<file path="src/rtl/sram_clip_mixer_pkg.sv">
// Shared types and defaults for the SRAM clip mixer.
package clip_mix_pkg;

    typedef enum logic [1:0] {S_IDLE, S_READ, S_ACC, S_OUT} state_t;

    localparam int          DEF_NUM_CLIPS   = 4;
    localparam int          DEF_ADDR_W      = 20;
    localparam logic [19:0] DEF_CLIP_LEN    = 20'h20000;
    localparam logic [19:0] DEF_BASE_ADDR   = 20'h20000;
    localparam logic [19:0] DEF_CLIP_STRIDE = 20'h20000;

    function automatic logic signed [15:0] sat16(input logic signed [31:0] acc);
        if (acc > 32'sd32767)  return 16'sh7fff;
        if (acc < -32'sd32768) return 16'sh8000;
        return acc[15:0];
    endfunction

endpackage

</file>
<file path="src/rtl/sram_clip_mixer_if.sv">
// SRAM read port and mixed-sample output of the clip mixer.
interface sram_clip_mixer_if
    import clip_mix_pkg::*;
#(
    parameter int ADDR_W = DEF_ADDR_W
);
    logic [ADDR_W-1:0]  o_sram_addr;
    logic               o_sram_rd;
    logic signed [15:0] i_sram_dq;
    logic signed [15:0] o_sample;
    logic               o_valid;

    modport master (output o_sram_addr, o_sram_rd, o_sample, o_valid, input i_sram_dq);
    modport slave  (input o_sram_addr, o_sram_rd, o_sample, o_valid, output i_sram_dq);
endinterface

</file>
<file path="src/rtl/sram_clip_mixer.sv">
// Per-frame multi-clip mixer: reads one sample per clip, shifts, sums with
// saturation, and owns the shared playback index with loop/stop control.
module sram_clip_mixer
    import clip_mix_pkg::*;
#(
    parameter int                NUM_CLIPS   = DEF_NUM_CLIPS,
    parameter int                ADDR_W      = DEF_ADDR_W,
    parameter logic [ADDR_W-1:0] CLIP_LEN    = DEF_CLIP_LEN,
    parameter logic [ADDR_W-1:0] BASE_ADDR   = DEF_BASE_ADDR,
    parameter logic [ADDR_W-1:0] CLIP_STRIDE = DEF_CLIP_STRIDE
) (
    input  logic                   i_clk,
    input  logic                   i_rst,
    input  logic                   i_start,
    input  logic                   i_stop,
    input  logic                   i_loop,
    input  logic                   i_frame_start,
    input  logic [NUM_CLIPS-1:0]   i_clip_en,
    input  logic [2*NUM_CLIPS-1:0] i_gain,
    sram_clip_mixer_if.master      bus,
    output logic                   o_wrap,
    output logic                   o_busy,
    output logic                   o_running,
    output logic                   o_overrun
);

    localparam int K_W   = (NUM_CLIPS > 1) ? $clog2(NUM_CLIPS) : 1;
    localparam int IDX_W = (CLIP_LEN > 1) ? $clog2(CLIP_LEN) : 1;
    localparam int ACC_W = 16 + $clog2(NUM_CLIPS);
    localparam logic [K_W-1:0]   K_LAST   = K_W'(NUM_CLIPS - 1);
    localparam logic [IDX_W-1:0] IDX_LAST = IDX_W'(CLIP_LEN - 1);

    state_t                      state_q;
    logic [K_W-1:0]              k_q;
    logic [IDX_W-1:0]            idx_q;
    logic                        running_q;
    logic [NUM_CLIPS-1:0]        en_q;
    logic [NUM_CLIPS-1:0][1:0]   gain_q;
    logic signed [ACC_W-1:0]     acc_q;
    logic signed [ACC_W-1:0]     acc_d;
    logic signed [ACC_W-1:0]     dq_ext;
    logic signed [ACC_W-1:0]     term;
    logic signed [31:0]          acc_wide;
    logic [ADDR_W-1:0]           addr_q;
    logic                        rd_q;
    logic                        valid_q;
    logic                        wrap_q;
    logic                        overrun_q;
    logic signed [15:0]          sample_q;

    function automatic logic [ADDR_W-1:0] clip_addr(input logic [K_W-1:0] k,
                                                     input logic [IDX_W-1:0] idx);
        return BASE_ADDR + ADDR_W'(k) * CLIP_STRIDE + ADDR_W'(idx);
    endfunction

    // Contribution of the clip whose data is on the bus during S_ACC.
    always_comb begin
        dq_ext = {{(ACC_W-16){bus.i_sram_dq[15]}}, bus.i_sram_dq};
        if (en_q[k_q]) term = dq_ext >>> gain_q[k_q];
        else           term = '0;
        acc_d    = acc_q + term;
        acc_wide = {{(32-ACC_W){acc_d[ACC_W-1]}}, acc_d};
    end

    always_ff @(posedge i_clk) begin
        if (i_rst) begin
            state_q   <= S_IDLE;
            k_q       <= '0;
            idx_q     <= '0;
            running_q <= 1'b0;
            en_q      <= '0;
            gain_q    <= '0;
            acc_q     <= '0;
            addr_q    <= '0;
            rd_q      <= 1'b0;
            valid_q   <= 1'b0;
            wrap_q    <= 1'b0;
            overrun_q <= 1'b0;
            sample_q  <= '0;
        end else begin
            valid_q   <= 1'b0;
            wrap_q    <= 1'b0;
            overrun_q <= i_frame_start && (state_q != S_IDLE);
            if (i_stop) begin
                state_q   <= S_IDLE;
                running_q <= 1'b0;
                sample_q  <= '0;
                rd_q      <= 1'b0;
                addr_q    <= '0;
            end else begin
                case (state_q)
                    S_IDLE: begin
                        if (i_start) begin
                            idx_q     <= '0;
                            running_q <= 1'b1;
                        end else if (i_frame_start && running_q) begin
                            en_q    <= i_clip_en;
                            gain_q  <= i_gain;
                            acc_q   <= '0;
                            k_q     <= '0;
                            state_q <= S_READ;
                            rd_q    <= 1'b1;
                            addr_q  <= clip_addr('0, idx_q);
                        end
                    end
                    S_READ: state_q <= S_ACC;
                    S_ACC: begin
                        acc_q <= acc_d;
                        if (k_q == K_LAST) begin
                            state_q  <= S_OUT;
                            rd_q     <= 1'b0;
                            addr_q   <= '0;
                            sample_q <= sat16(acc_wide);
                            valid_q  <= 1'b1;
                            wrap_q   <= (idx_q == IDX_LAST);
                        end else begin
                            k_q     <= k_q + K_W'(1);
                            state_q <= S_READ;
                            addr_q  <= clip_addr(k_q + K_W'(1), idx_q);
                        end
                    end
                    S_OUT: begin
                        state_q <= S_IDLE;
                        if (idx_q == IDX_LAST) begin
                            idx_q <= '0;
                            if (!i_loop) running_q <= 1'b0;
                        end else begin
                            idx_q <= idx_q + IDX_W'(1);
                        end
                    end
                    default: state_q <= S_IDLE;
                endcase
            end
        end
    end

    assign bus.o_sram_addr = addr_q;
    assign bus.o_sram_rd   = rd_q;
    assign bus.o_sample    = sample_q;
    assign bus.o_valid     = valid_q;
    assign o_wrap          = wrap_q;
    assign o_busy          = (state_q != S_IDLE);
    assign o_running       = running_q;
    assign o_overrun       = overrun_q;

endmodule

</file>
<file path="src/flat_wrapper.sv">
// flat-port wrapper written by rule: the top's interface ports become plain ports
module sram_clip_mixer_flat import clip_mix_pkg::*;
#(
    parameter int                NUM_CLIPS   = DEF_NUM_CLIPS,
    parameter int                ADDR_W      = DEF_ADDR_W,
    parameter logic [ADDR_W-1:0] CLIP_LEN    = DEF_CLIP_LEN,
    parameter logic [ADDR_W-1:0] BASE_ADDR   = DEF_BASE_ADDR,
    parameter logic [ADDR_W-1:0] CLIP_STRIDE = DEF_CLIP_STRIDE
)
  (i_clk, i_rst, i_start, i_stop, i_loop, i_frame_start, i_clip_en, i_gain, o_wrap, o_busy, o_running, o_overrun, bus_o_sram_addr, bus_o_sram_rd, bus_o_sample, bus_o_valid, bus_i_sram_dq);
  sram_clip_mixer_if #(.ADDR_W(ADDR_W)) bus_i ();
  input  logic i_clk;
  input  logic i_rst;
  input  logic i_start;
  input  logic i_stop;
  input  logic i_loop;
  input  logic i_frame_start;
  input  logic [NUM_CLIPS-1:0] i_clip_en;
  input  logic [2*NUM_CLIPS-1:0] i_gain;
  output logic o_wrap;
  output logic o_busy;
  output logic o_running;
  output logic o_overrun;
  output wire logic [$bits(bus_i.o_sram_addr)-1:0] bus_o_sram_addr;
  output wire logic [$bits(bus_i.o_sram_rd)-1:0] bus_o_sram_rd;
  output wire logic [$bits(bus_i.o_sample)-1:0] bus_o_sample;
  output wire logic [$bits(bus_i.o_valid)-1:0] bus_o_valid;
  input wire logic [$bits(bus_i.i_sram_dq)-1:0] bus_i_sram_dq;
  assign bus_o_sram_addr = bus_i.o_sram_addr;
  assign bus_o_sram_rd = bus_i.o_sram_rd;
  assign bus_o_sample = bus_i.o_sample;
  assign bus_o_valid = bus_i.o_valid;
  assign bus_i.i_sram_dq = bus_i_sram_dq;
  sram_clip_mixer #(.NUM_CLIPS(NUM_CLIPS), .ADDR_W(ADDR_W), .CLIP_LEN(CLIP_LEN), .BASE_ADDR(BASE_ADDR), .CLIP_STRIDE(CLIP_STRIDE)) u_core (.i_clk(i_clk), .i_rst(i_rst), .i_start(i_start), .i_stop(i_stop), .i_loop(i_loop), .i_frame_start(i_frame_start), .i_clip_en(i_clip_en), .i_gain(i_gain), .bus(bus_i), .o_wrap(o_wrap), .o_busy(o_busy), .o_running(o_running), .o_overrun(o_overrun));
endmodule
</file>
<file path="config.mk">
export PLATFORM = asap7
export DESIGN_NAME = sram_clip_mixer_flat
export DESIGN_NICKNAME = d
export VERILOG_FILES = /design/src/rtl/sram_clip_mixer_pkg.sv /design/src/rtl/sram_clip_mixer_if.sv /design/src/rtl/sram_clip_mixer.sv /design/src/flat_wrapper.sv
export SDC_FILE = /design/constraint.sdc
export NUM_CORES = 1
export LEC_CHECK = 0
export ABC_AREA = 1
export BUFFER_PORTS_ARGS = -buffer_cell BUFx2_ASAP7_75t_R
export CAP_MARGIN = 15
export CORE_UTILIZATION = 60
export CORNER = TC
export CTS_BUF_LIST = BUFx16f_ASAP7_75t_R
export CTS_CLUSTER_DIAMETER = 5
export CTS_CLUSTER_SIZE = 8
export DETAILED_ROUTE_END_ITERATION = 8
export HOLD_SLACK_MARGIN = 3.0
export PLACE_DENSITY = 0.94
export SETUP_SLACK_MARGIN = 30.0
export SLEW_MARGIN = 20
export SYNTH_ARGS = -nofsm -noshare
export SYNTH_HDL_FRONTEND = slang
export SYNTH_SLANG_ARGS = --single-unit
</file>
<file path="constraint.sdc">
# times in ps, capacitances in fF
create_clock -name i_clk -period 570 [get_ports i_clk]
set_input_delay 142.5 -clock i_clk [delete_from_list [all_inputs] [get_ports i_clk]]
set_output_delay 142.5 -clock i_clk [all_outputs]
set_load 2 [all_outputs]
</file>
==> qor.csv, run 1 <==
stage;metric;value;unit
sta;crit path time final;525;ps
synth;Async S/R FF share, synth;0;%
critical_path;Startpoint Class;flop;
finish;commonest non-fill, non-tap cell in the layout;INVx1;
synth;Avg Cell Area, Syn;0.121;um2
clocking;Clock Path Buffers;2;
finish;commonest non-fill, non-tap cells in the layout;110 x INVx1, 91 x DFFHQNx1, 75 x BUFx2;
synth;post-synth cell types;32;
sta;Slew Limit Headroom;29.4;%
drt;Remaining DRCs;0;
floorplan;Initial Util;61.7;%
drt;initial drt markers;99;
grt;grt M2 use;23.2;%
power_and_ir_drop;VDD IR-drop max;2.01;mV
synth;Top FF cell, synth;DFFHQNx1;
finish;n_diodes;0;
sta;Max Freq;1900;MHz
sta;setup violators final;0;
drt;DRT Pass-1 Iters;4;
power_and_ir_drop;PD cells;4190;mW/mm2
critical_path;most frequent CP cell;AOI21x1;
critical_path;CP max-delay cell;DFFHQNx1;
drt;vias per cell;7.05;
grt;global-route wire length before repair;2.77;mm
grt;largest net degree at the start of global routing;36;
clocking;root buffer cell;BUFx16f;
sta;Final Slew Violations;0;
synth;Mapped Cells;737;
placement;port bufs;75;
critical_path;crit path launch;u_core.k_q[0];
finish;fin area;100;um2
sta;Worst Tran Pin Value;226;ps
finish;share of cells above drive strength 1;28.2;%
drt;vias;6404;
clocking;clk sinks;92;
critical_path;Req. time, crit path;613;ps
clocking;CTS buffer count;9;
sta;setup TNS;0;ps
critical_path;worst path bufs/invs;6;
sta;period utilisation layout;92.1;%
grt;number of global-route vias before repair;5979;
min_path;Hold WC Path Type;reg2reg;
floorplan;die height;14.2;um
grt;M3 Use GR;22.8;%
job;MaxCap Viol Count;0;
critical_path;WP data arrival;568;ps
synth;register area share after synthesis;30.1;%
synth;synth warn;1;
clocking;Worst-Skew Late Latency;50;ps
critical_path;critical path's largest stage delay;60;ps
finish;Syn-to-layout area delta;12.8;%
clocking;CTS clk-pin slew, worst paths;13;ps
synth;#FFs+latches synth;92;
finish;layout net count;849;
floorplan;Row Count;44;
sta;Hold Vio Cnt, Final;0;
drt;wirelength, routed;1.73;mm
placement;Post-DP Area;94.9;um2
placement;gpl congestion;0.577;
synth;post-synthesis cell area;89.1;um2
outcome;status;complete, no violations;
drt;ANT nets after route;0;
drt;Avg WL per Cell;1.90;um
clocking;CTS tree;done;
critical_path;crit path cell chain;BUFx5, NOR2x2, INVx1, AOI21x1, BUFx3, OAI21x1, AOI21x1, OAI21x1, XNOR2x2, INVx2, NAND2x2, INVx1, AOI21x1, OAI21x1, AOI21x1, XOR2x2, BUFx5, NOR2x1, OA21x2;
critical_path;critical path class;reg2reg;
grt;GRT Total Usage;10.7;%
power_and_ir_drop;leak pwr;99.4;nW
clocking;# H-tree levels;3;
grt;GRT busiest layer;M2;
critical_path;Top Family by Delay on Critical Path;compound AO/OA/AOI/OAI gates;
floorplan;Horiz. Die Dim;14.2;um
critical_path;CP Max Fanout;17;
sta;clk_skew;5.97;ps
floorplan;Core Area;144;um2
min_path;HP Start;u_core.bus.o_sram_addr[6];
synth;syn nets;771;
placement;hpwl dp;1.30;mm
critical_path;crit end category;flop;
floorplan;die outline area;201;um2
sta;RSZ-0062 raised after global routing;false;
finish;Fillers;666;
floorplan;I/O pin cnt;76;
critical_path;r2r startpoint;u_core.k_q[0];
grt;total congestion overflow;0;
grt;M4 Use GR;3.45;%
## worst paths after layout
path	slack, ps	depth (start not counted)	endpoint
worst min-delay path	63	2	u_core.bus.o_sram_addr[6]
worst max-delay path	45	19	u_core.acc_q[17]
worst max register to register	45	19	u_core.acc_q[17]
worst min register to register	63	2	u_core.bus.o_sram_addr[6]
## worst min-delay path: cells and delay by family (launching register included)
| kind | cells | cell delay (ps) |
|---|---|---|
| buf+inv | 1 | 9 |
| compound gates | 1 | 19 |
| flops | 1 | 48 |
## metrics by stage
step / std cells / power, mW / worst slack [ps] / utilization, % / hold WS, ps
floorplan: 737 / 0.216 / 52.5 / - / 56.8
global placement: 880 / 0.222 / 35.7 / 65.8 / 62.6
detailed placement: 880 / 0.222 / 26.1 / 65.8 / 62.5
CTS: 896 / 0.421 / 33.3 / 68.7 / 63.2
global route: 908 / 0.428 / 28.9 / 69.6 / 64.9
finish: 908 / 0.421 / 45.0 / 69.6 / 63.1
## flip-flops by register name, summed over array words and instances (netlist names), 2 cells and up
signal                  cells
u_core.bus.o_sram_addr     20
u_core.acc_q               18
u_core.idx_q               17
u_core.bus.o_sample        16
u_core.gain_q               8
u_core.en_q                 4
u_core.k_q                  2
u_core.state_q              2
## layout make-up
type	instances	area, um2	area share, %
clock inverter	7	1.34	1.34
tap	88	2.57	2.55
clock buffer	9	2.89	2.87
timing repair buffer	98	7.80	7.76
multi-input combinational	499	53.9	53.6
sequential	92	26.8	26.7
inverter	115	5.18	5.15
## cell usage after synthesis (16+ instances only)
cell	instances	share of area (%)
OA21x2	26	3.0
AO21x1	47	4.6
AND3x1	26	2.6
INVx1	109	5.4
AO32x1	19	2.5
OAI21x1	67	8.8
NAND3x1	16	2.9
AOI21x1	74	9.7
NOR2x1	56	5.5
XOR2x2	26	4.7
BUFx2	21	1.7
NAND2x1	71	7.0
DFFHQNx1	92	30
AND2x2	28	2.7
## power by group
group | leakage (nW) | internal, mW | total [mW] | switching, mW
combinational | 73.7 | 0.00924 | 0.0238 | 0.0145
sequential | 20.2 | 0.193 | 0.194 | 0.000427
clock | 5.47 | 0.116 | 0.203 | 0.0868
## routing by layer
| layer | wire length [um] | vias to the layer above |
|---|---|---|
| M5 | 46 | 2 |
| M2 | 612 | 3426 |
| M7 | 0 | - |
| M4 | 167 | 61 |
| M6 | 1 | 0 |
| M1 | - | 2571 |
| M3 | 897 | 344 |
## timing repair
action	4_1_cts	5_1_grt
pin swaps	0	2
setup buffers	0	12
hold endpoints to repair	0	0
hold buffers	0	0
endpoints found under the setup margin	6	16
resized for setup	2	7
## cell families (layout without fill, tap and decap cells)
kind of cell           after synthesis  count (layout)  synth area share, %
AO/OA/AOI/OAI                      245             245                 30.3
AND/OR/NAND/NOR                    217             217                 23.5
buffers and inverters              146             229                 9.43
flip-flops                          92              92                 30.1
XOR/XNOR                            37              37                 6.68
No activity file was read; power rests on OpenSTA's default activity.
==> run 2, diff against run 1 <==
Settings changed: CELL_PAD_IN_SITES_DETAIL_PLACEMENT from default to 1, CELL_PAD_IN_SITES_GLOBAL_PLACEMENT from default to 1, CORE_UTILIZATION 60 to 47.
==> run 2 against run 1 <==
  * Clock power rose by 4%
  * Utilization fell by 15 points
  * Final area rose by 0.39%
  * Flip-flop and latch count did not move
  * Register-to-register slack improved by 2 ps
  * Combinational power rose by 2%
  * Routed wire length rose by 14%
  * Hold slack got worse by 0.11 ps
  * Die area rose by 24%
  * Cell count rose by 1.5%
  * Sequential power barely moved
  * Setup slack improved by 2.2 ps
  * Largest power group unchanged
==> qor.csv, run 2 (synthesis gave the netlist of run 1 again) <==
stage;metric;value;unit
drt;Remaining DRCs;0;
sta;Worst Tran Pin Value;230;ps
finish;commonest non-fill, non-tap cell in the layout;INVx1;
clocking;# H-tree levels;3;
placement;port bufs;75;
grt;total congestion overflow;0;
grt;GRT Total Usage;9.58;%
sta;clk_skew;5.40;ps
critical_path;critical path class;reg2reg;
floorplan;Horiz. Die Dim;15.8;um
floorplan;Initial Util;48.1;%
clocking;CTS tree;done;
finish;commonest non-fill, non-tap cells in the layout;110 x INVx1, 91 x DFFHQNx1, 75 x BUFx2;
sta;setup TNS;0;ps
critical_path;WP data arrival;567;ps
clocking;Clock Path Buffers;2;
drt;vias;6621;
clocking;hold_buf cts;0;
floorplan;Row Count;50;
min_path;Hold WC Path Type;reg2reg;
placement;gpl congestion;0.560;
sta;setup ws final;47.2;ps
clocking;Worst-Skew Late Latency;50;ps
floorplan;die height;15.8;um
drt;vias per cell;7.18;
power_and_ir_drop;leak pwr;100;nW
grt;global-route wire length before repair;3.07;mm
clocking;root buffer cell;BUFx16f;
critical_path;CP Max Fanout;17;
grt;number of global-route vias before repair;6333;
sta;period utilisation layout;91.7;%
finish;final cell count without fillers;922;
clocking;clk sinks;92;
sta;Hold Vio Cnt, Final;0;
drt;Avg WL per Cell;2.14;um
clocking;CTS buffer count;9;
outcome;status;complete, no violations;
finish;layout net count;851;
drt;DRT Pass-1 Iters;3;
drt;wirelength, routed;1.97;mm
floorplan;Core Area;185;um2
critical_path;Req. time, crit path;614;ps
critical_path;crit end category;flop;
placement;Setup Slack @ Placement;29.8;ps
sta;setup violators final;0;
clocking;CTS clk-pin slew, worst paths;14;ps
sta;RSZ-0062 raised after global routing;false;
finish;number of flip-flops in the largest register;20;
sta;crit path time final;523;ps
finish;share of cells above drive strength 1;28.3;%
sta;Slew Limit Headroom;28.1;%
placement;hpwl dp;1.47;mm
finish;n_diodes;0;
job;MaxCap Viol Count;0;
floorplan;die outline area;249;um2
sta;Final Slew Violations;0;
sta;Max Freq;1910;MHz
placement;Placed Cells;892;
power_and_ir_drop;PD cells;4260;mW/mm2
power_and_ir_drop;VDD IR-drop max;2.08;mV
critical_path;Startpoint Class;flop;
grt;largest net degree at the start of global routing;36;
floorplan;I/O pin cnt;76;
drt;initial drt markers;137;
sta;WHS;63.0;ps
finish;Syn-to-layout area delta;13.2;%
drt;ANT nets after route;0;
run 2: changes by cell type in the layout (fill, tap and decap cells not counted), sizes merged:
cell	previous run	this run
INV	119	120
CKINVDC	3	1
BUF	107	110
run 2: power by group:
part / switching (mW) / leakage (nW) / internal (mW)
registers: 0.000413 / 20.2 / 0.193
logic: 0.0148 / 74.4 / 0.00945
clock network: 0.0858 / 5.78 / 0.126
run 2: critical path: stages (launching register included):
cell and delay [ps]:
DFFHQNx1 65, BUFx6f 32, NOR2x2 17, INVx1 13
AOI21x1 17, BUFx3 38, OAI21x1 25, AOI21x1 17
OAI21x1 36, XOR2x1 41, NAND2x1 16, AOI21x1 18
AOI21x1 16, OAI21x1 25, AOI21x1 15, XOR2x2 37
BUFx5 39, NOR2x1 16, OA21x2 25
run 2: area by class of cell:
cell class | instances | area [um2]
Fill cell | 1309 | 84.3
Timing Repair Buffer | 100 | 8.09
Sequential cell | 92 | 26.8
Tap cell | 100 | 2.92
Clock buffer | 10 | 3.21
Multi-Input combinational cell | 499 | 53.9
Clock inverter | 6 | 0.773
Inverter | 115 | 5.18
run 2: path summary, 6_finish.rpt:
kind                                                  end                      start  cells past startpoint  slack [ps]
worst max-delay path                     u_core.acc_q[17]              u_core.k_q[0]                     18          47
worst min-delay path            u_core.bus.o_sram_addr[6]  u_core.bus.o_sram_addr[6]                      2          63
worst max register to register           u_core.acc_q[17]              u_core.k_q[0]                     18          47
worst min register to register  u_core.bus.o_sram_addr[6]  u_core.bus.o_sram_addr[6]                      2          63
run 2: layer usage:
layer	up-vias	wire [um]	track usage, %
M6	0	0	0
M5	0	53	1.99
M7	-	0	0
M4	57	125	2.70
M2	3724	758	20.5
M3	264	1040	20.9
M1	2576	-	-
run 2: per-stage QoR:
step | power, mW | util, % | instance area [um2]
global placement | 0.222 | 51.4 | 95.2
global route | 0.438 | 54.5 | 101
floorplan | 0.216 | - | 89.1
CTS | 0.430 | 53.6 | 99.2
finish | 0.430 | 54.5 | 101
detailed placement | 0.223 | 51.4 | 95.2
run 2: repair_timing:
item | in CTS | in global routing
setup endpoints to repair | 0 | 17
resized for setup | 0 | 14
setup buffers | 0 | 13
==> run 3, diff against run 2 <==
==> constraint.sdc (replaced) <==
# times in ps, capacitances in fF
create_clock -name i_clk -period 570 [get_ports i_clk]
set_input_delay 85.5 -clock i_clk [delete_from_list [all_inputs] [get_ports i_clk]]
set_output_delay 85.5 -clock i_clk [all_outputs]
set_load 2 [all_outputs]
==> run 3 against run 2 <==
  * Flip-flop and latch count unchanged
  * First-iteration DRC count decreased by 23%
  * Combinational power barely moved
  * Sequential share of layout area shrank 0.12 points
  * Clock power is 5% higher
  * Cell count increased by 0.33%
  * Via count down 1.0%
  * Global-route usage grew 0.46 points
  * Critical path depth increased by 2
  * Sequential power is essentially flat
  * Power rose by 2.4%
==> qor.csv, run 3 (synthesis gave the netlist of run 1 again) <==
stage;metric;value;unit
critical_path;critical path class;reg2reg;
finish;n_diodes;0;
power_and_ir_drop;PD cells;4350;mW/mm2
sta;Slew Limit Headroom;48.8;%
critical_path;Top Family by Delay on Critical Path;compound AO/OA/AOI/OAI gates;
clocking;CTS clk-pin slew, worst paths;14;ps
grt;GRT Total Usage;10.0;%
drt;wirelength, routed;2.05;mm
sta;RSZ-0062 raised after global routing;true;
grt;largest net degree at the start of global routing;35;
critical_path;Startpoint Class;flop;
drt;ANT nets after route;0;
grt;number of global-route vias before repair;6403;
floorplan;Core Area;185;um2
placement;Setup Slack @ Placement;3.18;ps
sta;Worst Tran Pin Value;164;ps
grt;total congestion overflow;0;
clocking;Worst-Skew Late Latency;54;ps
critical_path;CP max-delay cell;DFFHQNx2;
critical_path;Reg2Reg Setup Slack;47;ps
critical_path;R2R cell count;20;
power_and_ir_drop;VDD IR-drop max;2.00;mV
floorplan;Horiz. Die Dim;15.8;um
sta;clk_skew;10.0;ps
critical_path;CP Max Fanout;15;
floorplan;I/O pin cnt;76;
floorplan;die outline area;249;um2
sta;Final Slew Violations;0;
floorplan;Initial Util;48.1;%
min_path;HP Start;i_frame_start;
critical_path;r2r startpoint;u_core.k_q[0];
min_path;Hold WC Path Type;in2reg;
finish;Syn-to-layout area delta;13.8;%
drt;vias per cell;7.08;
finish;layout net count;855;
job;MaxCap Viol Count;0;
critical_path;RR Endpoint;u_core.bus.o_sample[8];
min_path;Hold Path Cell Cnt;2;
critical_path;crit path cell chain;BUFx6f, NOR2x2, INVx1, AOI21x1, BUFx4f, OAI21x1, AOI21x1, OAI21x1, XOR2x2, INVx1, AND2x2, NAND2x1, NOR2x1, INVx1, OAI21x1, NAND2x1, AOI21x1, BUFx3, OAI21x1, AOI21x1;
clocking;root buffer cell;BUFx16f;
drt;DRT Pass-1 Iters;4;
finish;commonest non-fill, non-tap cells in the layout;109 x INVx1, 90 x DFFHQNx1, 75 x BUFx2;
placement;hpwl dp;1.48;mm
floorplan;Row Count;50;
placement;gpl congestion;0.580;
critical_path;Req. time, crit path;604;ps
sta;Max Freq;1910;MHz
critical_path;critical path's largest stage delay;68;ps
clocking;# H-tree levels;3;
floorplan;die height;15.8;um
drt;Remaining DRCs;0;
drt;Avg WL per Cell;2.22;um
clocking;clk sinks;92;
critical_path;crit end category;flop;
sta;setup TNS;0;ps
clocking;Clock Path Buffers;2;
clocking;CTS tree;done;
sta;setup ws final;46.8;ps
drt;initial drt markers;106;
sta;crit path time final;523;ps
grt;global-route wire length before repair;3.20;mm
sta;setup violators final;0;
placement;port bufs;75;
drt;vias;6552;
outcome;status;complete, no violations;
finish;number of flip-flops in the largest register;20;
critical_path;WP data arrival;557;ps
sta;Hold Vio Cnt, Final;0;
finish;commonest non-fill, non-tap cell in the layout;INVx1;
critical_path;worst path bufs/invs;6;
finish;share of cells above drive strength 1;29.0;%
clocking;CTS buffer count;9;
power_and_ir_drop;leak pwr;102;nW
min_path;Hold EP;u_core.o_overrun;
sta;period utilisation layout;91.8;%
## run 3: what timing repair did
item | in CTS | in global routing
setup buffers | 2 | 17
endpoints found under the setup margin | 16 | 16
hold buffers | 0 | 0
pin swaps | 1 | 2
gates resized for setup | 3 | 5
## run 3: per-layer routing
layer  GRT usage (%)  routed length (um)  vias to the layer above
M1                 -                   -                     2583
M2              20.6                 753                     3630
M3              22.7                1110                      285
M4              2.59                 140                       54
M5              2.22                  47                        0
M6                 0                   0                        0
M7                 0                   0                        -
## run 3: worst max path at each step
stage	cells after the start	end	from	slack (ps)
global route	18	u_core.bus.o_sample[8]	u_core.k_q[0]	26
detailed placement	17	u_core.bus.o_sample[5]	u_core.k_q[0]	3
floorplan	18	u_core.bus.o_sample[0]	u_core.k_q[0]	53
finish	20	u_core.bus.o_sample[8]	u_core.k_q[0]	47
CTS	17	u_core.acc_q[17]	u_core.k_q[1]	31
global placement	18	u_core.bus.o_sample[7]	u_core.k_q[0]	14
## run 3: worst reg2reg max path, delay by kind of cell, from the launching register on
family                 cells  stage delay [ps]
flip-flops                 1               68
buffers and inverters      6              142
XOR/XNOR                   1               43
AND/OR/NAND/NOR            5               96
AO/OA/AOI/OAI              8              154
## run 3: metrics by stage
step | utilization, % | cells | total power [mW] | cell area, um2 | hold slack (ps)
after floorplan | - | 737 | 0.216 | 89.1 | 56.8
after global placement | 51.4 | 891 | 0.222 | 95.2 | 60.2
after detailed placement | 51.4 | 891 | 0.223 | 95.2 | 62.4
after CTS | 53.9 | 908 | 0.441 | 99.7 | 54.1
after global routing | 54.8 | 925 | 0.448 | 101 | 50.9
final | 54.8 | 925 | 0.441 | 101 | 51.1
## run 3: power breakdown
part | internal (mW) | switching, mW
combinational | 0.00932 | 0.0150
clock | 0.137 | 0.0856
sequential | 0.193 | 0.000420
total | 0.339 | 0.101
## run 3: cell type report
cell class,instances,area (um2)
timing repair buffer,104,8.35
multi-input combinational,499,53.9
tap,100,2.92
clock buffer,11,3.53
clock inverter,4,0.642
sequential,92,26.9
fill,1316,83.8
inverter,115,5.18
